===== config.mk =====
export PLATFORM = asap7
export DESIGN_NAME = snake_dir_ctrl
export DESIGN_NICKNAME = d
export VERILOG_FILES = /design/src/rtl/snake_pkg.sv /design/src/rtl/snake_dir_fifo.sv /design/src/rtl/snake_dir_ctrl.sv
export SDC_FILE = /design/constraint.sdc
export NUM_CORES = 1
export LEC_CHECK = 0
export ABC_AREA = 1
export ABC_CLOCK_PERIOD_IN_PS = 540
export BUFFER_PORTS_ARGS = -buffer_cell BUFx2_ASAP7_75t_R
export CAP_MARGIN = 0
export CORE_UTILIZATION = 35
export CORNER = TC
export DETAILED_ROUTE_END_ITERATION = 16
export GPL_TIMING_DRIVEN = 1
export PLACE_DENSITY = 0.59
export SYNTH_ARGS = -nofsm -noshare
export SYNTH_HDL_FRONTEND = slang
export SYNTH_SLANG_ARGS = --single-unit

===== constraint.sdc =====
# times in ps, capacitances in fF
create_clock -name clk -period 540 [get_ports clk]
set_input_delay 108 -clock clk [delete_from_list [all_inputs] [get_ports clk]]
set_output_delay 108 -clock clk [all_outputs]
set_load 5 [all_outputs]

===== src/rtl/snake_pkg.sv =====
// Shared direction type, reset heading and turn-queue depth for the snake direction controller.
// Define SNAKE_DIR_QUEUE2_EN to get a two-entry turn queue; otherwise the queue holds one turn.
package snake_pkg;

    typedef enum logic [1:0] {
        DIR_UP    = 2'b00,
        DIR_DOWN  = 2'b01,
        DIR_LEFT  = 2'b10,
        DIR_RIGHT = 2'b11
    } dir_t;

    localparam dir_t RST_DIR = DIR_RIGHT;

`ifdef SNAKE_DIR_QUEUE2_EN
    localparam int QUEUE_DEPTH = 2;
`else
    localparam int QUEUE_DEPTH = 1;
`endif

    // Opposite pairs differ only in the low bit of the encoding.
    function automatic dir_t opposite_dir(input dir_t d);
        return dir_t'(d ^ 2'b01);
    endfunction

endpackage


===== src/rtl/snake_dir_fifo.sv =====
// Small shift-register queue of pending headings; entry 0 is the head, level-1 the tail.
// Pop is applied before push, so a full queue can accept a push in the same cycle it pops.
module snake_dir_fifo
    import snake_pkg::*;
#(
    parameter int DEPTH = 1
) (
    input  logic                             clk,
    input  logic                             rst,
    input  logic                             flush,
    input  logic                             push,
    input  logic                             pop,
    input  logic [1:0]                       din,
    output logic                             full,
    output logic                             empty,
    output logic [$clog2(DEPTH+1)-1:0]       level,
    output logic [1:0]                       head,
    output logic [1:0]                       tail
);

    localparam int LVL_W = $clog2(DEPTH + 1);

    logic [LVL_W-1:0] level_q;
    logic [LVL_W-1:0] level_d;
    logic [LVL_W-1:0] lvl_after_pop;
    logic             pop_ok;
    logic             push_ok;
    logic [1:0]       mem_q     [DEPTH];
    logic [1:0]       shift_src [DEPTH];
    logic [1:0]       tail_sel;

    assign pop_ok        = pop && (level_q != '0);
    assign lvl_after_pop = level_q - LVL_W'(pop_ok);
    assign push_ok       = push && (lvl_after_pop != LVL_W'(DEPTH));

    always_comb begin
        level_d = lvl_after_pop + LVL_W'(push_ok);
        if (flush) begin
            level_d = '0;
        end
    end

    always_ff @(posedge clk) begin
        if (rst) begin
            level_q <= '0;
        end else begin
            level_q <= level_d;
        end
    end

    // On a pop every entry takes its successor; the last entry has none and keeps its value.
    for (genvar gi = 0; gi < DEPTH; gi++) begin : g_shift
        if (gi < DEPTH - 1) begin : g_mid
            assign shift_src[gi] = mem_q[gi+1];
        end else begin : g_last
            assign shift_src[gi] = mem_q[gi];
        end
    end

    always_ff @(posedge clk) begin
        for (int i = 0; i < DEPTH; i++) begin
            if (push_ok && (lvl_after_pop == LVL_W'(i))) begin
                mem_q[i] <= din;
            end else if (pop_ok) begin
                mem_q[i] <= shift_src[i];
            end
        end
    end

    always_comb begin
        tail_sel = mem_q[0];
        for (int i = 0; i < DEPTH; i++) begin
            if (level_q == LVL_W'(i + 1)) begin
                tail_sel = mem_q[i];
            end
        end
    end

    assign full  = (level_q == LVL_W'(DEPTH));
    assign empty = (level_q == '0);
    assign level = level_q;
    assign head  = mem_q[0];
    assign tail  = tail_sel;

endmodule


===== src/rtl/snake_dir_ctrl.sv =====
// Snake heading controller: move-period counter, key arbitration and a turn queue popped on each move.
// Queue depth follows SNAKE_DIR_QUEUE2_EN through snake_pkg.
module snake_dir_ctrl
    import snake_pkg::*;
#(
    parameter int MOVE_PERIOD = 5_000_000,
    parameter int CNT_W       = 32
) (
    input  logic       clk,
    input  logic       rst,
    input  logic       game_run,
    input  logic       left_key_press,
    input  logic       right_key_press,
    input  logic       up_key_press,
    input  logic       down_key_press,
    output logic [1:0] dir,
    output logic       move_tick,
    output logic       dir_changed
);

    localparam int LVL_W = $clog2(QUEUE_DEPTH + 1);

    dir_t             dir_q;
    dir_t             dir_d;
    logic [CNT_W-1:0] cnt_q;
    logic [CNT_W-1:0] cnt_d;
    logic             move_tick_q;
    logic             dir_changed_q;

    logic             move_event;
    logic             req_valid;
    dir_t             req_dir;
    dir_t             ref_dir;
    logic             q_push;
    logic             q_pop;
    logic             q_full;
    logic             q_empty;
    logic [LVL_W-1:0] q_level;
    logic [LVL_W-1:0] lvl_after_pop;
    logic [1:0]       q_head;
    logic [1:0]       q_tail;

    // Only one press per cycle survives: UP > DOWN > LEFT > RIGHT.
    always_comb begin
        req_valid = 1'b1;
        req_dir   = DIR_UP;
        if (up_key_press) begin
            req_dir = DIR_UP;
        end else if (down_key_press) begin
            req_dir = DIR_DOWN;
        end else if (left_key_press) begin
            req_dir = DIR_LEFT;
        end else if (right_key_press) begin
            req_dir = DIR_RIGHT;
        end else begin
            req_valid = 1'b0;
        end
    end

    always_comb begin
        move_event = game_run && (cnt_q == CNT_W'(MOVE_PERIOD - 1));
        if (!game_run || move_event) begin
            cnt_d = '0;
        end else begin
            cnt_d = cnt_q + CNT_W'(1);
        end
    end

    // A request is judged against the heading the snake will have once queued turns are applied.
    always_comb begin
        q_pop         = move_event && !q_empty;
        dir_d         = q_pop ? dir_t'(q_head) : dir_q;
        lvl_after_pop = q_level - LVL_W'(q_pop);
        ref_dir       = (lvl_after_pop != '0) ? dir_t'(q_tail) : dir_d;
        q_push        = game_run && req_valid
                        && (req_dir != ref_dir)
                        && (req_dir != opposite_dir(ref_dir))
                        && !(q_full && !q_pop);
    end

    snake_dir_fifo #(
        .DEPTH (QUEUE_DEPTH)
    ) u_fifo (
        .clk   (clk),
        .rst   (rst),
        .flush (!game_run),
        .push  (q_push),
        .pop   (q_pop),
        .din   (req_dir),
        .full  (q_full),
        .empty (q_empty),
        .level (q_level),
        .head  (q_head),
        .tail  (q_tail)
    );

    always_ff @(posedge clk) begin
        if (rst) begin
            dir_q         <= RST_DIR;
            cnt_q         <= '0;
            move_tick_q   <= 1'b0;
            dir_changed_q <= 1'b0;
        end else begin
            dir_q         <= dir_d;
            cnt_q         <= cnt_d;
            move_tick_q   <= move_event;
            dir_changed_q <= q_pop;
        end
    end

    assign dir         = dir_q;
    assign move_tick   = move_tick_q;
    assign dir_changed = dir_changed_q;

endmodule

==> metrics.md, run 1 <==
| Metric | Value |
|---|---|
| GR Overflow Total | 0 |
| HPWL Detailed | 404 um |
| Most frequent cells after synthesis | NOR2x1, NAND2x1, DFFHQNx1, INVx1, AND3x1 |
| Register bit count reported by yosys | 39 |
| Syn_area_per_cell | 0.120 um2 |
| R2R Path Start | cnt_q[14] |
| Final Hold Fails | 0 |
| Post-synthesis adder-cell area fraction | 0 |
| Worst hold path class | flop to flop |
| Initial DRT Pass Iterations | 3 |
| Sw Pwr | 0.0000361 W |
| Core area | 101 um2 |
| Post-Place Worst Slack | 207 ps |
| Slew margin rel. | 0.746 |
| CTS tree | done |
| I/O Buffers | 10 |
| Drt drc | 0 |
| Crit Path Class | flop to flop |
| Total CTS buffers | 5 |
| Post-Syn Nets | 308 |
| GRT Overall Usage | 0.0460 |
| Vias in the first global route | 2035 |
| Resized Gates After CTS | 0 |
| Hold-critical path depth | 1 |
| Share of cells above drive strength 1 | 0.232 |
| Combinational group share of total power | 0.059 |
| Setup bufs post-CTS | 0 |
| Xor/xnor share of the synthesized area | 0.0222 |
| Vias per cell | 5.45 |
| Final net count | 320 |
| Final setup fails | 0 |
| Slowest CP cell | DFFHQNx1 |
| PnR Total Power | 0.000158 W |
| Initial core utilization | 0.358 |
| WP buf/inv | 2 |
| Wirelength, routed | 511 um |
| Max Slew Vio Count | 0 |
| Startpoint types | flop |
| Main combinational cell family by area after synthesis | simple AND/OR/NAND/NOR gates |
| Post-synthesis sequential area ratio | 0.315 |
| Clock Tree Buf Depth | 2 |
| Fin crit share | 0.612 |
| Synth-to-layout area growth | 8.85% |
| Minimum clock period | 331 ps |
| Crit-path cells | INVx2 > NAND2x1 > NOR2x1 > NAND2x1 > NOR2x1 > NAND2x2 > NAND2x2 > INVx3 > AND3x2 |
| Die area | 148 um2 |
| Min-delay src | cnt_q[27] |
| Peak VDD IR | 0.00150 V |
| Routed Antenna Nets | 0 |
| Reg2Reg Depth | 9 |
| Wire per inst | 1.32 um |
| Clock transition at path regs | 37 ps |
| Clock Skew | 5.36 ps |
| Synth Flop Type | DFFHQNx1 |
| Mapped Cells | 301 |
| Diode count | 0 |
| Cts hold-fix bufs | 0 |
| Via count | 2116 |
| Syn. warnings | 1 |
| Asr flop ratio synth | 0 |
| Fin Hold WS | 61.9 ps |
| Die W | 12.2 um |
| P_leak | 32.7 nW |
| Most common cell in the netlist | NOR2x1 |
| Required @ worst endpoint | 583 ps |
| Cell Area, Synth | 36.1 um2 |
| Post-synth top area cell | DFFHQNx1 |
| First-pass GRT wire length | 903 um |
| Routability cong. | 0.518 |
| Pint | 0.000122 W |
| Synth cell types | 28 |
| Max Cap Violations | 0 |
| RSZ-0062 raised after global routing | false |
| Crit path arrival time | 373 ps |
| Power Dens Cells | 4030 mW/mm2 |
| Fmax | 3020 MHz |
| Worst-skew pair later-pin latency | 55 ps |
| Synth top area share | 0.315 |
| CP Launch Point | cnt_q[14] |
| Clock power frac | 0.391 |
| Compound-Gate Fraction of Synth Area | 0.0751 |
| Die Span Y | 12.2 um |
| Setup TNS | 0 ps |
| H-Tree Level Count | 2 |
| Outcome | completed |
| Worst Max-Slew Pin Slew | 81.4 ps |
| Switching Fraction | 0.228 |
| Io pins | 11 |
| CP delay by family, top | simple AND/OR/NAND/NOR gates |
| CP max FO | 20 |
| Slowest Stage Delay on Critical Path | 80 ps |
| Number of DRC markers in iteration 0 | 26 |
| Clk sinks | 39 |
| Reg power frac | 0.550 |
| Endpoint type of the worst setup path | flop |
| Simple-gate share of the synthesized area | 0.516 |
| Most area-consuming cells after synthesis | DFFHQNx1, NOR2x1, NAND2x1 |
| Core Rows | 37 |
| Worst path depth | 9 |
| Final worst slack | 209 ps |
| Clk root buf | BUFx2 |
| Largest net degree at the start of global routing | 21 |
## cell usage in the layout (no fill, tap or decap), drive strengths merged
cell type / count
OR3: 3
OR2: 2
NOR2: 63
AND2: 18
AND3: 26
NAND2: 57
DFFHQN: 39
BUF: 18
NAND3: 11
AO21: 6
AND4: 2
INV: 42
OA21: 6
OAI21: 5
XOR2: 5
OR4: 1
NOR3: 2
AOI211: 1
AOI21: 7
## cell type report
cell class / instances / area (um2)
Inverter: 42 / 1.91
Tap cell: 74 / 2.16
Fill cell: 485 / 61.6
Multi-Input combinational cell: 215 / 22.1
Sequential cell: 39 / 11.4
Clock buffer: 8 / 0.977
Timing Repair Buffer: 10 / 0.729
## logic make-up (layout without fill, tap and decap cells)
family	Yosys count	after routing
xor gates and xnor gates	5	5
buffers and inverters	47	60
AOI/OAI and AO/OA	25	25
and+or+nand+nor	185	185
DFF	39	39
## worst reg2reg max path, stage by stage, from the launching register on
cell and delay (ps):
DFFHQNx1 80, INVx2 19, NAND2x1 16, NOR2x1 16
NAND2x1 18, NOR2x1 19, NAND2x2 24, NAND2x2 37
INVx3 49, AND3x2 42
## state kept, by name, indices dropped and copies added (netlist names)
signal	cells
cnt_q	32
dir	2
dir_changed	1
move_tick	1
u_fifo.full	1
u_fifo.mem_q	2
## layer usage
metal  wire length [um]  track usage  share of wire
M2                  240        0.112           0.47
M6                    0            0              0
M3                  236       0.0850           0.46
M5                   11       0.0125          0.022
M7                    0            0              0
M4                   22       0.0156          0.043
## power groups by stage
stage / Combinational (W) / Sequential (W) / Clock, W
6_report: 0.00000934 / 0.0000870 / 0.0000618
5_1_grt: 0.00000990 / 0.0000870 / 0.0000655
4_1_cts: 0.00000940 / 0.0000870 / 0.0000629
3_5_place_dp: 0.00000936 / 0.0000910 / 0
3_3_place_gp: 0.00000930 / 0.0000910 / 0
2_1_floorplan: 0.00000841 / 0.0000909 / 0
## final timing paths
kind                                  end  slack (ps)
worst min register to register  cnt_q[27]          62
worst min-delay path            cnt_q[27]          62
worst max register to register   cnt_q[4]         209
worst max-delay path             cnt_q[4]         209
## through the flow
| stage | std cells | cell area, um2 | util |
|---|---|---|---|
| after global placement | 380 | 38.3 | 0.380 |
| final | 388 | 39.3 | 0.390 |
| after floorplan | 301 | 36.1 | - |
| after detailed placement | 380 | 38.3 | 0.380 |
| after global routing | 388 | 39.3 | 0.390 |
| after CTS | 388 | 39.3 | 0.390 |
Power figures use the tool's default switching activity.
==> inputs of run 2 (changes only) <==
Settings changed: ABC_AREA 1 to 0, ABC_CLOCK_PERIOD_IN_PS 540 to 339, PLACE_DENSITY 0.59 to 0.6.
Clock period 540 ps to 339 ps, I/O delays scaled along.
==> metrics.md, run 2 <==
| Metric | Value |
|---|---|
| RSZ-0062 raised after global routing | false |
| Vias in the first global route | 1546 |
| Peak VDD IR | 0.00171 V |
| Compound-Gate Fraction of Synth Area | 0.0994 |
| GRT Overall Usage | 0.0452 |
| Fill cells | 358 |
| Die Span Y | 10.6 um |
| Total CTS buffers | 5 |
| Max Slew Vio Count | 0 |
| Clock Skew | 5.67 ps |
| Crit path arrival time | 374 ps |
| Syn. warnings | 1 |
| Post-synthesis sequential area ratio | 0.441 |
| CP delay by family, top | simple AND/OR/NAND/NOR gates |
| Most common cell after layout, fill and taps aside | DFFHQNx1 |
| Final net count | 225 |
| Wirelength, routed | 383 um |
| Final worst slack | 8.04 ps |
| Startpoint types | flop |
| Max FFs per register | 32 |
| Initial DRT Pass Iterations | 2 |
| Drt drc | 0 |
| Core area | 71.4 um2 |
| Slowest CP cell | DFFHQNx1 |
| I/O Buffers | 10 |
| Final Hold Fails | 0 |
| Via count | 1659 |
| Clk root buf | BUFx2 |
| Minimum clock period | 331 ps |
| Fin Hold WS | 27.7 ps |
| Mapped Cells | 192 |
| Worst-skew pair later-pin latency | 54 ps |
| GR Overflow Total | 0 |
| Most common cell in the netlist | DFFHQNx1 |
| Io pins | 11 |
| PnR Total Power | 0.000228 W |
| Vias per cell | 5.90 |
| Top reg by flops | cnt_q |
| Required @ worst endpoint | 382 ps |
| Post-synthesis adder-cell area fraction | 0 |
| Worst Max-Slew Pin Slew | 81.1 ps |
| Diode count | 0 |
| Fin crit share | 0.976 |
| P_leak | 27.8 nW |
| Post-Syn Nets | 199 |
| Worst hold path class | input port to flop |
| Wire per inst | 1.36 um |
| Clock Tree Buf Depth | 2 |
| Fmax | 3020 MHz |
| Register bit count reported by yosys | 39 |
| Syn_area_per_cell | 0.134 um2 |
| Routability cong. | 0.556 |
| Largest net degree at the start of global routing | 14 |
| Post-Place Worst Slack | 9.12 ps |
| Synth cell types | 24 |
| Routed Antenna Nets | 0 |
| Max Cap Violations | 0 |
| Share of cells above drive strength 1 | 0.297 |
| Endpoint type of the worst setup path | flop |
| Clock transition at path regs | 36 ps |
| Main combinational cell family by area after synthesis | simple AND/OR/NAND/NOR gates |
| Final Util | 0.420 |
| Core Rows | 31 |
| Reg2Reg Setup Slack | 8 ps |
| Outcome | completed |
| Post-synth top area cell | DFFHQNx1 |
| WP buf/inv | 0 |
| Slew margin rel. | 0.747 |
| Power Dens Cells | 7600 mW/mm2 |
| Synth top area share | 0.441 |
| CP max FO | 7 |
| HPWL Detailed | 290 um |
| H-Tree Level Count | 2 |
| Simple-gate share of the synthesized area | 0.381 |
| Number of DRC markers in iteration 0 | 30 |
| Slowest Stage Delay on Critical Path | 74 ps |
| Xor/xnor share of the synthesized area | 0.0373 |
| Cell Area, Synth | 25.8 um2 |
| Initial core utilization | 0.361 |
| Most area-consuming cells after synthesis | DFFHQNx1, NAND2x1, AND3x1 |
| Most frequent cells after synthesis | DFFHQNx1, NAND2x1, AND3x1, OR3x1, INVx1 |
| Commonest non-fill, non-tap cells in the layout | DFFHQNx1, NAND2x1, AND3x1 |
| Crit Path Class | flop to flop |
| CTS tree | done |
| Die area | 112 um2 |
| Final setup fails | 0 |
| Clk sinks | 39 |
| Cts hold-fix bufs | 0 |
| Asr flop ratio synth | 0 |
| First-pass GRT wire length | 647 um |
| Crit-path cells | OR4x1 > OR5x1 > OR3x2 > OR3x1 > XOR2x2 > AND2x4 |
| Die W | 10.6 um |
| Synth Flop Type | DFFHQNx1 |
| Synth-to-layout area growth | 16.2% |
## run 2: worst paths after layout
path | from | cells after the start | end
worst min register to register | cnt_q[9] | 2 | cnt_q[9]
worst min-delay path | rst | 2 | u_fifo.full
worst max register to register | cnt_q[11] | 6 | cnt_q[28]
worst max-delay path | cnt_q[11] | 6 | cnt_q[28]
## run 2: stage by stage
stage	TNS, ps	area [um2]	instances
floorplan	-42.0	25.8	192
global placement	0	29.2	272
detailed placement	0	29.2	272
CTS	0	29.9	280
global route	0	30.0	281
finish	0	30.0	281
## run 2: timing repair
| item | 4_1_cts | 5_1_grt |
|---|---|---|
| setup buffers | 0 | 1 |
| hold endpoints to repair | 0 | 0 |
| endpoints found under the setup margin | 0 | 1 |
| resized for setup | 0 | 0 |
## run 2: final cells by class
| cell class | instances | area, um2 | area share |
|---|---|---|---|
| inverter | 13 | 0.569 | 0.0190 |
| sequential | 39 | 11.4 | 0.379 |
| clock buffer | 8 | 0.714 | 0.0238 |
| timing repair buffer | 25 | 2.16 | 0.0720 |
| multi-input combinational | 134 | 13.4 | 0.446 |
| tap | 62 | 1.81 | 0.0603 |
## run 2: logic make-up (layout without fill, tap and decap cells)
group	Yosys count	after routing
simple gates	106	106
buf+inv	19	46
compound gates	22	22
xor+xnor	6	6
flops	39	39
## run 2: power breakdown
part / switching [W] / internal [W]
clock: 0.0000431 / 0.0000331
sequential: 0.00000192 / 0.000138
combinational: 0.00000653 / 0.00000549
## run 2: metal layers
layer | GRT usage | up-vias | wire [um]
M7 | 0 | - | 0
M6 | 0 | 0 | 0
M5 | 0.0196 | 0 | 13
M4 | 0.0167 | 17 | 17
M3 | 0.0816 | 46 | 174
M2 | 0.104 | 879 | 177
M1 | - | 717 | -
==> inputs of run 3 (changes only) <==
Settings changed: SETUP_SLACK_MARGIN set to 15.0.
==> metrics.md, run 3 (same netlist as run 2, synthesis figures left out) <==
| Metric | Value |
|---|---|
| GR Overflow Total | 0 |
| Synth-to-layout area growth | 17.2% |
| Initial DRT Pass Iterations | 2 |
| Power Dens Cells | 6930 mW/mm2 |
| Wl on M2 | 182 um |
| Endpoint type of the worst setup path | flop |
| Clk root buf | BUFx2 |
| M4 wire length | 11 um |
| CP delay by family, top | simple AND/OR/NAND/NOR gates |
| Largest net degree at the start of global routing | 19 |
| Most common cell after layout, fill and taps aside | DFFHQNx1 |
| Fmax | 3140 MHz |
| Diode count | 0 |
| Fill cells | 347 |
| Core area | 71.4 um2 |
| Core Rows | 31 |
| Slew margin rel. | 0.798 |
| P_leak | 28.8 nW |
| RSZ-0062 raised after global routing | true |
| Clock transition at path regs | 31 ps |
| Die Span Y | 10.6 um |
| Max Slew Vio Count | 0 |
| Final net count | 232 |
| Routed Antenna Nets | 0 |
| CP max FO | 4 |
| Peak VDD IR | 0.00147 V |
| GRT Overall Usage | 0.0456 |
| Fin crit share | 0.939 |
| Outcome | completed |
| Worst hold path class | input port to flop |
| Total CTS buffers | 5 |
| Number of DRC markers in iteration 0 | 23 |
| Worst Max-Slew Pin Slew | 64.5 ps |
| Final Hold Fails | 0 |
| Reg2Reg Setup Slack | 21 ps |
| Max Cap Violations | 0 |
| Routability cong. | 0.515 |
| Crit path arrival time | 359 ps |
| Required @ worst endpoint | 379 ps |
| Cts hold-fix bufs | 0 |
| Clk sinks | 39 |
| Crit Path Class | flop to flop |
| Startpoint types | flop |
| PnR Total Power | 0.000210 W |
| Slowest CP cell | DFFHQNx1 |
| Minimum clock period | 318 ps |
| Worst-skew pair later-pin latency | 52 ps |
| Share of cells above drive strength 1 | 0.313 |
| WP buf/inv | 0 |
| Clock Tree Buf Depth | 2 |
| Crit-path cells | OR5x1 > OR4x1 > OR3x1 > OR4x1 > XOR2x2 > AND2x2 |
| Setup TNS | 0 ps |
| Wirelength, routed | 383 um |
| Via count | 1683 |
| Drt drc | 0 |
| Max FFs per register | 32 |
| Die W | 10.6 um |
| Most used cell, CP | OR4x1 |
| Slowest Stage Delay on Critical Path | 58 ps |
| CTS tree | done |
| Final setup fails | 0 |
| Die area | 112 um2 |
| Resized Gates After CTS | 0 |
| Top reg by flops | cnt_q |
| H-Tree Level Count | 2 |
| M3 WL | 175 um |
| I/O Buffers | 10 |
| First-pass GRT wire length | 672 um |
| Commonest non-fill, non-tap cells in the layout | DFFHQNx1, NAND2x1, AND3x1 |
| Wire per inst | 1.34 um |
| Vias in the first global route | 1584 |
| HPWL Detailed | 281 um |
| Initial core utilization | 0.361 |
| Post-Place Cell Area | 29.1 um2 |
| Clock Skew | 4.82 ps |
| Vias per cell | 5.88 |
| Io pins | 11 |
| Design Area, Final | 30.3 um2 |
[run 3: what timing repair did]
| action | CTS | global route |
|---|---|---|
| pin swaps | 3 | 3 |
| setup endpoints to repair | 5 | 6 |
| setup buffers | 5 | 3 |
| hold endpoints to repair | 0 | 0 |
| cloned | 0 | 0 |
[run 3: layout make-up]
class	instances	area, um2	area share
Clock buffer	6	0.437	0.0145
Inverter	13	0.569	0.0188
Multi-Input combinational cell	134	13.4	0.441
Sequential cell	39	11.4	0.376
Tap cell	62	1.81	0.0598
Timing Repair Buffer	32	2.71	0.0896
[run 3: worst paths after layout]
kind | cells after the start | to | from
setup / recovery | 6 | cnt_q[30] | cnt_q[2]
setup reg to reg | 6 | cnt_q[30] | cnt_q[2]
hold reg to reg | 2 | cnt_q[9] | cnt_q[9]
hold / removal | 2 | u_fifo.full | rst
[run 3: report_power, final]
part           internal, W   total, W  switching, W
combinational   0.00000532  0.0000120    0.00000666
clock            0.0000181  0.0000580     0.0000399
sequential        0.000138   0.000139    0.00000184
[run 3: stage by stage]
stage	hold WS [ps]	setup slack [ps]	std cells	util
global placement	64.7	3.92	272	0.408
CTS	29.4	21.1	283	0.420
finish	31.7	20.8	286	0.424
floorplan	62.7	-19.7	192	-
detailed placement	64.2	0.0471	272	0.408
global route	29.0	12.8	286	0.424
[run 3: worst register-to-register path, delay by kind of cell (launching register included)]
family | cells | stage delay, ps
XOR/XNOR | 1 | 40
flip-flops | 1 | 58
AND/OR/NAND/NOR | 5 | 211
[run 3: metal layers]
layer,part of all wire,vias to the layer above,global-route usage
M3,0.46,33,0.0824
M5,0.034,0,0.0170
M6,0,0,0
M2,0.48,905,0.108
M4,0.029,16,0.0160
M7,0,-,0
M1,-,729,-
